**src/rtl/rf_scoreboard_if.sv**
```systemverilog
// -----------------------------------------------------------------------------
// rf_scoreboard_if
//   Groups the decode/writeback-side signals of the register-file scoreboard.
//   The decode/writeback logic (or a testbench) uses the master modport and
//   the scoreboard uses the slave modport.
//
//   Decode side : src0_addr/src0_re, src1_addr/src1_re (mirror of file p0/p1),
//                 issue, issue_we, issue_addr
//   Writeback   : wb_we, wb_addr (mirror of file we/dst_addr)
//   Control     : flush (squash in-flight writes), hlt (debug dump request)
//   Results     : stall, busy0, busy1, pending[5:0], wb_err
// -----------------------------------------------------------------------------
interface rf_scoreboard_if;
  logic [3:0] src0_addr;
  logic       src0_re;
  logic [3:0] src1_addr;
  logic       src1_re;
  logic       issue;
  logic       issue_we;
  logic [3:0] issue_addr;
  logic       wb_we;
  logic [3:0] wb_addr;
  logic       flush;
  logic       hlt;
  logic       stall;
  logic       busy0;
  logic       busy1;
  logic [5:0] pending;
  logic       wb_err;

  modport master (
    output src0_addr, src0_re, src1_addr, src1_re,
    output issue, issue_we, issue_addr,
    output wb_we, wb_addr, flush, hlt,
    input  stall, busy0, busy1, pending, wb_err
  );

  modport slave (
    input  src0_addr, src0_re, src1_addr, src1_re,
    input  issue, issue_we, issue_addr,
    input  wb_we, wb_addr, flush, hlt,
    output stall, busy0, busy1, pending, wb_err
  );
endinterface

```
**src/rtl/rf_scoreboard.sv**
```systemverilog
// -----------------------------------------------------------------------------
// rf_scoreboard
//   Tracks register-file writes that have been issued but not yet written
//   back, and holds decode when a source operand is still outstanding or the
//   destination's outstanding-write counter is already saturated.
//   One saturating counter per architectural register; R0 is never tracked
//   (its counter is held at zero so lookups of R0 always read idle).
//
//   Ports
//     clk  : rising-edge clock
//     rst  : asynchronous active-high reset (clears counters, pending, wb_err)
//     sb   : rf_scoreboard_if.slave
//            inputs  src0/src1 address+enable, issue/issue_we/issue_addr,
//                    wb_we/wb_addr, flush, hlt
//            outputs stall, busy0, busy1 (combinational from state + decode
//                    inputs), pending, wb_err (registered)
// -----------------------------------------------------------------------------
module rf_scoreboard #(
  parameter int NUM_REGS = 16,
  parameter int CNT_W    = 2
) (
  input  logic            clk,
  input  logic            rst,
  rf_scoreboard_if.slave  sb
);

  localparam logic [CNT_W-1:0]    CNT_ZERO = {CNT_W{1'b0}};
  localparam logic [CNT_W-1:0]    CNT_ONE  = {{(CNT_W-1){1'b0}}, 1'b1};
  localparam logic [CNT_W-1:0]    CNT_MAX  = {CNT_W{1'b1}};
  localparam logic [NUM_REGS-1:0] ONEHOT0  = {{(NUM_REGS-1){1'b0}}, 1'b1};
  localparam logic [3:0]          REG_ZERO = 4'd0;

  // Architectural state
  logic [CNT_W-1:0] cnt_r [NUM_REGS];
  logic [5:0]       pending_r;
  logic             wb_err_r;

  // Next-state and decode
  logic [CNT_W-1:0]    cnt_nxt_s [NUM_REGS];
  logic [5:0]          pending_nxt_s;
  logic [CNT_W-1:0]    src0_cnt_s;
  logic [CNT_W-1:0]    src1_cnt_s;
  logic [CNT_W-1:0]    dst_cnt_s;
  logic [CNT_W-1:0]    wb_cnt_s;
  logic                busy0_s;
  logic                busy1_s;
  logic                full_hit_s;
  logic                stall_s;
  logic                inc_s;
  logic                dec_s;
  logic                underflow_s;
  logic [NUM_REGS-1:0] inc_vec_s;
  logic [NUM_REGS-1:0] dec_vec_s;

  // The halt dump is a simulation-log convenience handled outside the
  // synthesizable datapath; the request has no functional effect here.
  logic unused_hlt_s;
  assign unused_hlt_s = sb.hlt;

  // Counter lookups for every port that consults the scoreboard
  assign src0_cnt_s = cnt_r[sb.src0_addr];
  assign src1_cnt_s = cnt_r[sb.src1_addr];
  assign dst_cnt_s  = cnt_r[sb.issue_addr];
  assign wb_cnt_s   = cnt_r[sb.wb_addr];

  // Hazard detection: operand busy, destination counter saturated, and the
  // resulting stall. Deliberately independent of the writeback inputs: a
  // read in its writeback cycle still stalls because the file only makes
  // the data readable one cycle later.
  always_comb begin
    busy0_s    = sb.src0_re && (sb.src0_addr != REG_ZERO) && (src0_cnt_s != CNT_ZERO);
    busy1_s    = sb.src1_re && (sb.src1_addr != REG_ZERO) && (src1_cnt_s != CNT_ZERO);
    full_hit_s = sb.issue && sb.issue_we && (sb.issue_addr != REG_ZERO) &&
                 (dst_cnt_s == CNT_MAX);
    stall_s    = sb.issue && (busy0_s || busy1_s || full_hit_s);
  end

  // Increment/decrement qualification. A writeback to an idle register is
  // dropped and flagged instead of wrapping the counter.
  always_comb begin
    inc_s       = sb.issue && !stall_s && sb.issue_we && (sb.issue_addr != REG_ZERO);
    dec_s       = sb.wb_we && (sb.wb_addr != REG_ZERO) && (wb_cnt_s != CNT_ZERO);
    underflow_s = sb.wb_we && (sb.wb_addr != REG_ZERO) && (wb_cnt_s == CNT_ZERO);
    if (inc_s) begin
      inc_vec_s = ONEHOT0 << sb.issue_addr;
    end else begin
      inc_vec_s = {NUM_REGS{1'b0}};
    end
    if (dec_s) begin
      dec_vec_s = ONEHOT0 << sb.wb_addr;
    end else begin
      dec_vec_s = {NUM_REGS{1'b0}};
    end
  end

  // Per-register next count. Flush wins over everything; an increment and
  // decrement landing on the same register cancel out.
  always_comb begin
    for (int r = 0; r < NUM_REGS; r++) begin
      if (r == 0) begin
        cnt_nxt_s[r] = CNT_ZERO;
      end else if (sb.flush) begin
        cnt_nxt_s[r] = CNT_ZERO;
      end else if (inc_vec_s[r] && !dec_vec_s[r]) begin
        cnt_nxt_s[r] = cnt_r[r] + CNT_ONE;
      end else if (dec_vec_s[r] && !inc_vec_s[r]) begin
        cnt_nxt_s[r] = cnt_r[r] - CNT_ONE;
      end else begin
        cnt_nxt_s[r] = cnt_r[r];
      end
    end
  end

  // Running total kept in step with the counters so pending never needs an
  // adder tree across all registers. inc and dec on different registers
  // also net to zero.
  always_comb begin
    if (sb.flush) begin
      pending_nxt_s = 6'd0;
    end else if (inc_s && !dec_s) begin
      pending_nxt_s = pending_r + 6'd1;
    end else if (dec_s && !inc_s) begin
      pending_nxt_s = pending_r - 6'd1;
    end else begin
      pending_nxt_s = pending_r;
    end
  end

  // State registers. wb_err is sticky until reset and is not cleared by
  // flush; it is judged against the pre-flush counts.
  always_ff @(posedge clk or posedge rst) begin
    if (rst) begin
      for (int r = 0; r < NUM_REGS; r++) begin
        cnt_r[r] <= CNT_ZERO;
      end
      pending_r <= 6'd0;
      wb_err_r  <= 1'b0;
    end else begin
      for (int r = 0; r < NUM_REGS; r++) begin
        cnt_r[r] <= cnt_nxt_s[r];
      end
      pending_r <= pending_nxt_s;
      wb_err_r  <= wb_err_r | underflow_s;
    end
  end

  assign sb.stall   = stall_s;
  assign sb.busy0   = busy0_s;
  assign sb.busy1   = busy1_s;
  assign sb.pending = pending_r;
  assign sb.wb_err  = wb_err_r;

endmodule

```
**src/flat_wrapper.sv**
```systemverilog
// flat-port wrapper written by rule: the top's interface ports become plain ports
module rf_scoreboard_flat 
#(
  parameter int NUM_REGS = 16,
  parameter int CNT_W    = 2
)
  (clk, rst, sb_src0_addr, sb_src0_re, sb_src1_addr, sb_src1_re, sb_issue, sb_issue_we, sb_issue_addr, sb_wb_we, sb_wb_addr, sb_flush, sb_hlt, sb_stall, sb_busy0, sb_busy1, sb_pending, sb_wb_err);
  rf_scoreboard_if sb_i ();
  input  logic clk;
  input  logic rst;
  input wire logic [$bits(sb_i.src0_addr)-1:0] sb_src0_addr;
  input wire logic [$bits(sb_i.src0_re)-1:0] sb_src0_re;
  input wire logic [$bits(sb_i.src1_addr)-1:0] sb_src1_addr;
  input wire logic [$bits(sb_i.src1_re)-1:0] sb_src1_re;
  input wire logic [$bits(sb_i.issue)-1:0] sb_issue;
  input wire logic [$bits(sb_i.issue_we)-1:0] sb_issue_we;
  input wire logic [$bits(sb_i.issue_addr)-1:0] sb_issue_addr;
  input wire logic [$bits(sb_i.wb_we)-1:0] sb_wb_we;
  input wire logic [$bits(sb_i.wb_addr)-1:0] sb_wb_addr;
  input wire logic [$bits(sb_i.flush)-1:0] sb_flush;
  input wire logic [$bits(sb_i.hlt)-1:0] sb_hlt;
  output wire logic [$bits(sb_i.stall)-1:0] sb_stall;
  output wire logic [$bits(sb_i.busy0)-1:0] sb_busy0;
  output wire logic [$bits(sb_i.busy1)-1:0] sb_busy1;
  output wire logic [$bits(sb_i.pending)-1:0] sb_pending;
  output wire logic [$bits(sb_i.wb_err)-1:0] sb_wb_err;
  assign sb_i.src0_addr = sb_src0_addr;
  assign sb_i.src0_re = sb_src0_re;
  assign sb_i.src1_addr = sb_src1_addr;
  assign sb_i.src1_re = sb_src1_re;
  assign sb_i.issue = sb_issue;
  assign sb_i.issue_we = sb_issue_we;
  assign sb_i.issue_addr = sb_issue_addr;
  assign sb_i.wb_we = sb_wb_we;
  assign sb_i.wb_addr = sb_wb_addr;
  assign sb_i.flush = sb_flush;
  assign sb_i.hlt = sb_hlt;
  assign sb_stall = sb_i.stall;
  assign sb_busy0 = sb_i.busy0;
  assign sb_busy1 = sb_i.busy1;
  assign sb_pending = sb_i.pending;
  assign sb_wb_err = sb_i.wb_err;
  rf_scoreboard #(.NUM_REGS(NUM_REGS), .CNT_W(CNT_W)) u_core (.clk(clk), .rst(rst), .sb(sb_i));
endmodule
```
**config.mk**
```make
export PLATFORM = asap7
export DESIGN_NAME = rf_scoreboard_flat
export DESIGN_NICKNAME = d
export VERILOG_FILES = /design/src/rtl/rf_scoreboard_if.sv /design/src/rtl/rf_scoreboard.sv /design/src/flat_wrapper.sv
export SDC_FILE = /design/constraint.sdc
export NUM_CORES = 1
export LEC_CHECK = 0
export BUFFER_PORTS_ARGS = -buffer_cell BUFx2_ASAP7_75t_R
export CORE_MARGIN = 1
export CORE_UTILIZATION = 56
export CORNER = WC
export CTS_CLUSTER_DIAMETER = 20
export DETAILED_ROUTE_END_ITERATION = 8
export GPL_TIMING_DRIVEN = 0
export HOLD_SLACK_MARGIN = 3.0
export PLACE_DENSITY_LB_ADDON = 0.05
export REMOVE_ABC_BUFFERS = 1
export SKIP_LAST_GASP = 1
export SLEW_MARGIN = 20
export SYNTH_ARGS = -nofsm -noshare
export SYNTH_HDL_FRONTEND = slang
export SYNTH_SLANG_ARGS = --single-unit
```
**constraint.sdc**
```tcl
# times in ps, capacitances in fF
create_clock -name clk -period 530 [get_ports clk]
set_clock_uncertainty 15 [all_clocks]
set_input_delay 26.5 -clock clk [delete_from_list [all_inputs] [get_ports clk]]
set_output_delay 26.5 -clock clk [all_outputs]
set_load 2 [all_outputs]
```
==> summary.md, run 1 <==
| Metric | Value |
|---|---|
| Simple-Gate Fraction of Synth Area | `36.3%` |
| Leak pwr | `864 nW` |
| Failing checks | `setup timing` |
| Worst EP required | `572 ps` |
| Mapped Area | `59.5 um2` |
| CP Max Fanout | `8` |
| Main combinational cell family by area after synthesis | `simple AND/OR/NAND/NOR gates` |
| Share of the synthesized area in the top cell type | `23.6%` |
| Final ANT Viol Nets | `0` |
| HP Start | `sb_flush` |
| Hold Path End | `u_core.sb.pending[0]$_DFFE_PP0P_` |
| Top Metal Used | `M5` |
| Boundary Pins | `35` |
| Die area | `151 um2` |
| Share of cells above drive strength 1 | `49.3%` |
| Hold path cells | `4` |
| RSZ-0062 raised after global routing | `true` |
| Register-to-Register Path Depth | `12` |
| Worst min path class | `in -> reg` |
| Worst reg2reg endpoint | `u_core.cnt_r[18]$_DFFE_PP0P_` |
| Setup violators final | `38` |
| Worst r2r src | `u_core.cnt_r[12]$_DFFE_PP0P_` |
| Core Region | `102 um2` |
| Synth area leaders | `DFFASRHQNx1 (24%), AND2x2 (7.8%), OA31x2 (5.1%)` |
| Antenna diode count | `0` |
| Die height | `12.3 um` |
| Ys flop type | `DFFASRHQNx1` |
| Number of global-route vias before repair | `4283` |
| Slew HR | `54.3%` |
| R2R Setup Slk | `-125 ps` |
| PwrDens | `2090 mW/mm2` |
| Flops & latches, synth | `37` |
| CTS root buf | `BUFx2` |
| Final Critical Period | `655 ps` |
| Global-route usage over all layers | `11.0%` |
| Setup crit start kind | `flop` |
| Clk buf depth | `2` |
| XOR/XNOR Fraction of Synth Area | `7.74%` |
| GPL Wtd Cong | `0.633` |
| Status | `finished with violations` |
| Post-synth top area cell | `DFFASRHQNx1` |
| Mean post-synth cell area | `0.129 um2` |
| YS warnings | `1` |
| First-pass GRT wire length | `2150 um` |
| Detailed-routing wirelength on M2 | `517 um` |
| Final hold slack | `13.9 ps` |
| DR iter-0 viols | `75` |
| Adder-Cell Fraction of Synth Area | `0%` |
| DR WL/cell | `2.11 um` |
| Total wire length | `1340 um` |
| Fin nets | `588` |
| Vias after detailed routing | `4675` |
| Placement Setup Slack | `-212 ps` |
| Routed M4 length | `129 um` |
| Port Buffers | `33` |
| Critical path endpoint category | `flop` |
| CTS tree | `done` |
| Pins Over Slew Limit | `0` |
| TritonCTS Buffers | `5` |
| Final Hold Viols | `0` |
| Fin crit share | `124%` |
| Setup CP Type | `reg -> reg` |
| Via/cell ratio | `7.33` |
| Fmax | `1.53 GHz` |
| # DRC | `0` |
| Register area share after synthesis | `23.6%` |
| Worst Tran Pin Value | `146 ps` |
| Area delta synth->final | `16.4%` |
| Chip width | `12.3 um` |
| Final worst slack | `-125 ps` |
| Async set-reset flop share out of synthesis | `100%` |
| Largest net degree at the start of global routing | `21` |
| Post-synth cell types | `43` |
| Worst skew pair latency | `83 ps` |
| Grt ovf | `0` |
| Final HPWL DP | `988 um` |
| Starting Density | `58.1%` |
| Synth Instances | `461` |
| Post-Route Setup TNS | `-3436 ps` |
| M3 Wirelength | `673 um` |
| Max cap viols | `0` |
| Detailed Routing Iterations Pass 1 | `3` |
| Cell area after layout | `69.3 um2` |
| H-tree levels | `2` |
| WP data arrival | `697 ps` |
| FP Rows | `37` |
| Post-DP Area | `63.6 um2` |
| Compound-cell area share of the yosys netlist | `24.0%` |
| Worst-path clk slew | `61 ps` |
| Overall power | `0.145 mW` |
| Max rail drop VDD | `1050 uV` |
| # clock sinks | `37` |
==> state kept, by name, summed over array words and instances, names as in the netlist <==
register and cells:
u_core.cnt_r 30, u_core.sb.pending 6, u_core.sb.wb_err 1
==> area by class of cell <==
class                      instances  area [um2]
fill                             571        33.2
timing repair buffer              97        8.62
multi-input combinational        353        40.7
clock inverter                     2       0.146
sequential                        37        14.0
inverter                          32        1.47
tie                               37        1.62
clock buffer                       6       0.569
tap                               74        2.16
==> stage by stage <==
stage	utilization [%]	instances
final	67.6	638
after CTS	66.8	627
after detailed placement	62.1	575
after global placement	60.6	566
after global routing	67.6	638
after floorplan	-	459
==> kinds of logic (layout without fill, tap and decap cells) <==
kind of cell	count (synthesis)	in the layout
xor+xnor	28	28
other cells	1	37
flops	37	37
compound gates	103	103
simple gates	222	222
buf+inv	70	137
==> routing by layer <==
metal | track usage, % | up-vias
M3 | 23.0 | 261
M7 | 0 | -
M4 | 2.42 | 20
M1 | - | 1777
M5 | 1.92 | 0
M6 | 0 | 0
M2 | 26.0 | 2617
==> critical path: stages (launching register included) <==
cell	delay (ps)
DFFASRHQNx1	127
NAND3x1	21
OA211x2	61
OA33x2	70
NAND3x2	31
INVx3	15
OR4x2	67
BUFx6f	33
BUFx12f	28
BUFx12f	27
OR3x1	53
XNOR2x2	47
AND2x2	28
==> synthesized netlist by cell type (2+ instances only) <==
cell,count
OR2x2,23
BUFx4f,2
OR4x1,3
NOR2x1,14
AND4x1,21
INVx1,30
OA33x2,4
BUFx2,21
OR3x1,26
XNOR2x1,8
OR5x1,6
DFFASRHQNx1,37
AND2x2,53
OA22x2,3
NOR3x1,7
OA211x2,18
OAI22x1,10
BUFx6f,4
NAND3x1,11
AO21x1,9
OAI21x1,5
XNOR2x2,19
AOI211x1,7
OA31x2,14
AOI21x1,5
NOR2x2,2
NAND2x1,34
OA21x2,21
AO31x2,2
BUFx3,10
AND3x1,20
==> worst max-delay path by stage <==
stage | depth (start not counted) | from | end
detailed placement | 12 | u_core.cnt_r[2]$_DFFE_PP0P_ | u_core.cnt_r[0]$_DFFE_PP0P_
CTS | 12 | u_core.cnt_r[12]$_DFFE_PP0P_ | u_core.cnt_r[0]$_DFFE_PP0P_
global placement | 9 | u_core.cnt_r[12]$_DFFE_PP0P_ | u_core.sb.pending[2]$_DFFE_PP0P_
finish | 12 | u_core.cnt_r[12]$_DFFE_PP0P_ | u_core.cnt_r[18]$_DFFE_PP0P_
floorplan | 9 | u_core.cnt_r[8]$_DFFE_PP0P_ | u_core.cnt_r[14]$_DFFE_PP0P_
global route | 13 | u_core.cnt_r[16]$_DFFE_PP0P_ | u_core.cnt_r[0]$_DFFE_PP0P_
==> report_power, final <==
| group | internal (mW) | switching [mW] | total, mW |
|---|---|---|---|
| sequential | 0.0393 | 0.00264 | 0.0420 |
| combinational | 0.0301 | 0.0329 | 0.0638 |
| clock | 0.0151 | 0.0237 | 0.0388 |
| total | 0.0845 | 0.0593 | 0.145 |
==> layout by cell type, fill, tap and decap left out, types with 4 or more instances in the layout <==
cell / count
NOR2x1: 14
AOI21x1: 5
OR5x1: 6
NOR3x1: 7
TIEHIx1: 37
DFFASRHQNx1: 37
BUFx10: 4
AND2x2: 53
INVx1: 28
OR2x2: 23
XNOR2x1: 8
OAI22x1: 10
BUFx2: 78
OA33x2: 4
AO21x1: 8
OA31x2: 14
BUFx3: 12
BUFx6f: 5
NAND3x1: 11
OA21x2: 21
AND3x1: 19
OAI21x1: 5
AND4x1: 19
XNOR2x2: 19
AOI211x1: 7
OA211x2: 18
NAND2x1: 34
OR3x1: 26
==> repair_timing <==
action                     CTS  global route
setup endpoints to repair   37            38
gates resized for setup     15             2
hold buffers                 6             0
hold endpoints to repair    28             0
cloned                       1             0
pin swaps                   38             8
setup buffers               37            12
No activity file was read; power rests on OpenSTA's default activity.
==> run 2, diff against run 1 <==
--- a/config.mk
+++ b/config.mk
@@ -15,6 +15,7 @@
 export HOLD_SLACK_MARGIN = 3.0
 export PLACE_DENSITY_LB_ADDON = 0.05
 export REMOVE_ABC_BUFFERS = 1
+export SETUP_SLACK_MARGIN = 5.0
 export SKIP_LAST_GASP = 1
 export SLEW_MARGIN = 20
 export SYNTH_ARGS = -nofsm -noshare
==> run 2 against run 1 <==
The run still ends with setup timing unresolved. Power barely moved. Final cell count stayed put. Non-clock buffer count stayed put. Critical endpoint unchanged. Critical path depth is the same. Count of clock-buffer cells in the layout unchanged. Worst setup slack got worse by 0.54 ps. Clock power about the same. First-iteration DRC count down 9.3%. Combinational power about the same. Core utilization about the same. Via count grew 1.1%.
==> summary.md, run 2 (synthesis results as in run 1) <==
| Metric | Value |
|---|---|
| Max rail drop VDD | `1050 uV` |
| Detailed-routing wirelength on M2 | `508 um` |
| DR WL/cell | `2.10 um` |
| Setup violators final | `38` |
| Worst reg2reg endpoint | `u_core.cnt_r[18]$_DFFE_PP0P_` |
| Fmax | `1.52 GHz` |
| GPL Wtd Cong | `0.633` |
| Worst EP required | `572 ps` |
| M3 Wirelength | `669 um` |
| Fin nets | `588` |
| FP Rows | `37` |
| Antenna diode count | `0` |
| RSZ-0062 raised after global routing | `true` |
| HP Start | `sb_flush` |
| # clock sinks | `37` |
| Max cap viols | `0` |
| # DRC | `0` |
| Worst-path clk slew | `60 ps` |
| Hold Path End | `u_core.sb.pending[0]$_DFFE_PP0P_` |
| WP buf/inv | `4` |
| Worst-path cell chain | `NAND3x1 -> OA211x2 -> OA33x2 -> NAND3x2 -> INVx3 -> OR4x2 -> BUFx6f -> BUFx12f -> BUFx12f -> OR3x1 -> XNOR2x2 -> AND2x2` |
| Setup CP Type | `reg -> reg` |
| CTS root buf | `BUFx2` |
| R2R Setup Slk | `-126 ps` |
| FILL cells | `573` |
| Placement Setup Slack | `-212 ps` |
| Final HPWL DP | `988 um` |
| Family with the most delay on the worst path | `simple AND/OR/NAND/NOR gates` |
| WP data arrival | `698 ps` |
| Setup crit start kind | `flop` |
| CP max stage cell | `DFFASRHQNx1` |
| Top Metal Used | `M5` |
| CP Max Fanout | `8` |
| Die area | `151 um2` |
| Final worst slack | `-126 ps` |
| Max incr delay on CP | `127 ps` |
| CTS tree | `done` |
| Overall power | `0.145 mW` |
| Commonest non-fill, non-tap cells in the layout | `BUFx2 (76), AND2x2 (53), DFFASRHQNx1 (37), TIEHIx1 (37), NAND2x1 (34)` |
| Pins Over Slew Limit | `0` |
| Status | `finished with violations` |
| Hold path cells | `4` |
| TritonCTS Buffers | `5` |
| Worst skew pair latency | `83 ps` |
| Vias after detailed routing | `4725` |
| PwrDens | `2090 mW/mm2` |
| Worst min path class | `in -> reg` |
| First-pass GRT wire length | `2150 um` |
| Critical path endpoint category | `flop` |
| Port Buffers | `33` |
| Final Hold Viols | `0` |
| Final Critical Period | `656 ps` |
| Final core utilization | `67.6%` |
| Fin crit share | `124%` |
| Die height | `12.3 um` |
| Worst r2r src | `u_core.cnt_r[12]$_DFFE_PP0P_` |
| Worst Tran Pin Value | `145 ps` |
| Failing checks | `setup timing` |
| Commonest non-fill, non-tap cell in the layout | `BUFx2` |
| Via/cell ratio | `7.41` |
| Detailed Routing Iterations Pass 1 | `4` |
| Clk buf depth | `2` |
| Final ANT Viol Nets | `0` |
| Register-to-Register Path Depth | `12` |
| Number of global-route vias before repair | `4283` |
| Global-route usage over all layers | `11.0%` |
| Area delta synth->final | `16.5%` |
| Post-Route Setup TNS | `-3480 ps` |
| Cell area after layout | `69.3 um2` |
| Core Region | `102 um2` |
| Biggest register | `u_core.cnt_r` |
| Chip width | `12.3 um` |
| DR iter-0 viols | `68` |
| Starting Density | `58.1%` |
| CP most frequent cell | `BUFx12f` |
| Largest net degree at the start of global routing | `21` |
| Share of cells above drive strength 1 | `49.3%` |
| Boundary Pins | `35` |
| Leak pwr | `865 nW` |
| Max reg flops | `30` |
| Grt ovf | `0` |
| Post-DP Area | `63.6 um2` |
| Slew HR | `54.8%` |
| Routed M4 length | `138 um` |
| Total wire length | `1340 um` |
| H-tree levels | `2` |
[run 2: cell count changes in the layout (fill, tap and decap cells not counted)]
cell   previous run  this run
BUFx2            78        76
BUFx3            12        14
[run 2: metal layers]
metal,vias up,track usage [%]
M6,0,0
M7,-,0
M1,1778,-
M3,300,23.0
M5,0,1.92
M4,28,2.42
M2,2619,26.0
[run 2: how the worst max path moves through the flow]
stage | endpoint | slack (ps) | startpoint | depth (start not counted)
after CTS | u_core.cnt_r[0]$_DFFE_PP0P_ | -122 | u_core.cnt_r[12]$_DFFE_PP0P_ | 12
final | u_core.cnt_r[18]$_DFFE_PP0P_ | -126 | u_core.cnt_r[12]$_DFFE_PP0P_ | 12
after global placement | u_core.sb.pending[2]$_DFFE_PP0P_ | -241 | u_core.cnt_r[12]$_DFFE_PP0P_ | 9
after floorplan | u_core.cnt_r[14]$_DFFE_PP0P_ | -168 | u_core.cnt_r[8]$_DFFE_PP0P_ | 9
after detailed placement | u_core.cnt_r[0]$_DFFE_PP0P_ | -212 | u_core.cnt_r[2]$_DFFE_PP0P_ | 12
after global routing | u_core.cnt_r[0]$_DFFE_PP0P_ | -136 | u_core.cnt_r[16]$_DFFE_PP0P_ | 13
[run 2: through the flow]
stage / instances / hold WS [ps]
2_1_floorplan: 459 / 0.440
3_3_place_gp: 566 / 67.2
3_5_place_dp: 575 / 36.3
4_1_cts: 627 / 11.9
5_1_grt: 638 / 9.85
6_report: 638 / 13.9
[run 2: layout make-up]
type	instances	area (um2)	area share [%]
multi-input combinational	353	40.7	58.7
sequential	37	14.0	20.2
timing repair buffer	97	8.65	12.5
tap	74	2.16	3.11
tie	37	1.62	2.33
inverter	32	1.47	2.12
clock buffer	6	0.569	0.820
clock inverter	2	0.146	0.210
[run 2: power by group]
group          internal (mW)  leakage [nW]  total [mW]  switching (mW)
Combinational         0.0302           785      0.0639          0.0329
Sequential            0.0393          68.9      0.0420         0.00264
Clock                 0.0151          11.1      0.0386          0.0235
Total                 0.0846           865       0.145          0.0591
[run 2: worst min-delay path, cell delays in order]
cell	delay [ps]
BUFx2	19
BUFx2	23
BUFx2	52
AOI21x1	22
[run 2: what timing repair did]
action / in CTS / in global routing
gates cloned: 1 / 0
pin swaps: 38 / 8
endpoints found under the setup margin: 37 / 39
hold buffers: 6 / 0
setup buffers: 37 / 12
resized for setup: 15 / 4
endpoints found under the hold margin: 28 / 0
==> run 3, diff against run 2 <==
--- a/config.mk
+++ b/config.mk
@@ -13,7 +13,7 @@
 export DETAILED_ROUTE_END_ITERATION = 8
 export GPL_TIMING_DRIVEN = 0
 export HOLD_SLACK_MARGIN = 3.0
-export PLACE_DENSITY_LB_ADDON = 0.05
+export PLACE_DENSITY = 0.81
 export REMOVE_ABC_BUFFERS = 1
 export SETUP_SLACK_MARGIN = 5.0
 export SKIP_LAST_GASP = 1
==> run 3 against run 2 <==
The run still ends with setup timing unresolved. Core utilization up 1.5 points. Critical path depth unchanged. Fmax is 3.7% higher. Non-clock buffer count increased by 19. Critical path type unchanged. Highest routed layer unchanged.
==> summary.md, run 3 (synthesis results as in run 1) <==
| Metric | Value |
|---|---|
| Status | `finished with violations` |
| Failing checks | `setup timing` |
| Worst-path clk slew | `53 ps` |
| Fmax | `1.58 GHz` |
| Worst min path class | `in -> async` |
| Clk buf depth | `2` |
| H-tree levels | `2` |
| Worst skew pair latency | `81 ps` |
| Biggest register | `u_core.cnt_r` |
| Global route hottest layer | `M2` |
| WP data arrival | `697 ps` |
| Post-Route Setup TNS | `-2821 ps` |
| Vias after detailed routing | `4776` |
| Final worst slack | `-102 ps` |
| Boundary Pins | `35` |
| Total wire length | `1380 um` |
| Grt M3 use | `23.8%` |
| Dpl cells | `574` |
| Worst Tran Pin Value | `167 ps` |
| Max rail drop VDD | `963 uV` |
| Fin nets | `607` |
| Overall power | `0.143 mW` |
| DR iter-0 viols | `78` |
| Max reg flops | `30` |
| GPL Wtd Cong | `0.584` |
| Area delta synth->final | `19.1%` |
| CP Max Fanout | `7` |
| Setup crit start kind | `flop` |
| RSZ-0062 raised after global routing | `true` |
| Setup violators final | `37` |
| Slew HR | `47.9%` |
| Final HPWL DP | `967 um` |
| Pins Over Slew Limit | `0` |
| FILL cells | `521` |
| Commonest non-fill, non-tap cells in the layout | `BUFx2 (82), AND2x2 (53), DFFASRHQNx1 (37), TIEHIx1 (37), NAND2x1 (34)` |
| Number of global-route vias before repair | `4428` |
| Fin cells | `655` |
| DR WL/cell | `2.11 um` |
| Final Critical Period | `632 ps` |
| Share of cells above drive strength 1 | `50.9%` |
| Final Hold Viols | `0` |
| Via/cell ratio | `7.29` |
| Core Region | `102 um2` |
| CTS tree | `done` |
| Final core utilization | `69.1%` |
| Starting Density | `58.1%` |
| Port Buffers | `33` |
| # DRC | `0` |
| Die area | `151 um2` |
| Critical path endpoint category | `flop` |
| Worst EP required | `595 ps` |
| Die height | `12.3 um` |
| Final ANT Viol Nets | `0` |
| Largest net degree at the start of global routing | `32` |
| Max cap viols | `0` |
| PwrDens | `2020 mW/mm2` |
| First-pass GRT wire length | `2200 um` |
| Leak pwr | `912 nW` |
| Commonest non-fill, non-tap cell in the layout | `BUFx2` |
| Grt ovf | `0` |
| Fin crit share | `119%` |
| Global-route usage over all layers | `11.3%` |
| Chip width | `12.3 um` |
| FP Rows | `37` |
| M2 usage | `25.8%` |
| CTS root buf | `BUFx2` |
| Antenna diode count | `0` |
| Setup CP Type | `reg -> reg` |
| TritonCTS Buffers | `5` |
| M4 Track Usage GR | `2.66%` |
| Final hold slack | `10.8 ps` |
| # clock sinks | `37` |
| Detailed Routing Iterations Pass 1 | `5` |
[run 3: changes by cell type in the layout (fill, tap and decap cells not counted), sizes merged]
cell / before / now
BUF: 103 / 122
INV: 34 / 32
[run 3: critical path: stages, from the launching register on]
cell	delay [ps]
DFFASRHQNx1	114
BUFx3	40
NAND3x1	14
OA211x2	60
NOR3x1	17
OA33x2	48
INVx2	15
OR4x2	79
BUFx6f	39
BUFx12f	28
OR5x1	67
OA211x2	56
OA21x2	38
[run 3: repair_timing]
action                                  CTS  global route
cloned                                    1             0
endpoints found under the hold margin    44             0
endpoints found under the setup margin   37            38
pin swaps                                47            17
setup buffers                            58            12
hold buffers                              5             0
resized for setup                        22             9
[run 3: area by class of cell]
class / instances / area, um2 / share of cell area (%)
inverter: 32 / 1.47 / 2.08
tie: 37 / 1.62 / 2.28
tap: 74 / 2.16 / 3.04
clock buffer: 6 / 0.569 / 0.802
timing repair buffer: 116 / 10.3 / 14.6
multi-input combinational: 353 / 40.7 / 57.4
sequential: 37 / 14.0 / 19.8
[run 3: metrics by stage]
stage	cell area, um2	setup slack, ps
5_1_grt	70.9	-112
4_1_cts	69.8	-97.7
3_5_place_dp	63.2	-185
6_report	70.9	-102
2_1_floorplan	57.6	-168
3_3_place_gp	62.2	-236
[run 3: routing by layer]
| metal | routed length (um) | share of wire (%) |
|---|---|---|
| M2 | 476 | 34 |
| M3 | 709 | 51 |
| M4 | 172 | 12 |
| M5 | 25 | 1.8 |
| M6 | 0 | 0 |
| M7 | 0 | 0 |
[run 3: power by group]
part           switching (mW)  internal (mW)  total, mW
clock                  0.0212         0.0138     0.0349
sequential            0.00247         0.0393     0.0418
combinational          0.0339         0.0320     0.0667
[run 3: path summary, 6_finish.rpt]
path,from,to,slack [ps],cells past startpoint
setup / recovery,u_core.cnt_r[25]$_DFFE_PP0P_,u_core.cnt_r[3]$_DFFE_PP0P_,-102,12
hold / removal,rst,u_core.sb.pending[1]$_DFFE_PP0P_,11,5
setup reg to reg,u_core.cnt_r[25]$_DFFE_PP0P_,u_core.cnt_r[3]$_DFFE_PP0P_,-102,12
hold reg to reg,u_core.sb.wb_err$_DFF_PP0_,u_core.sb.wb_err$_DFF_PP0_,88,2
max in group asynchronous,rst,u_core.cnt_r[27]$_DFFE_PP0P_,442,5
min in group clk,sb_flush,u_core.sb.pending[0]$_DFFE_PP0P_,16,4
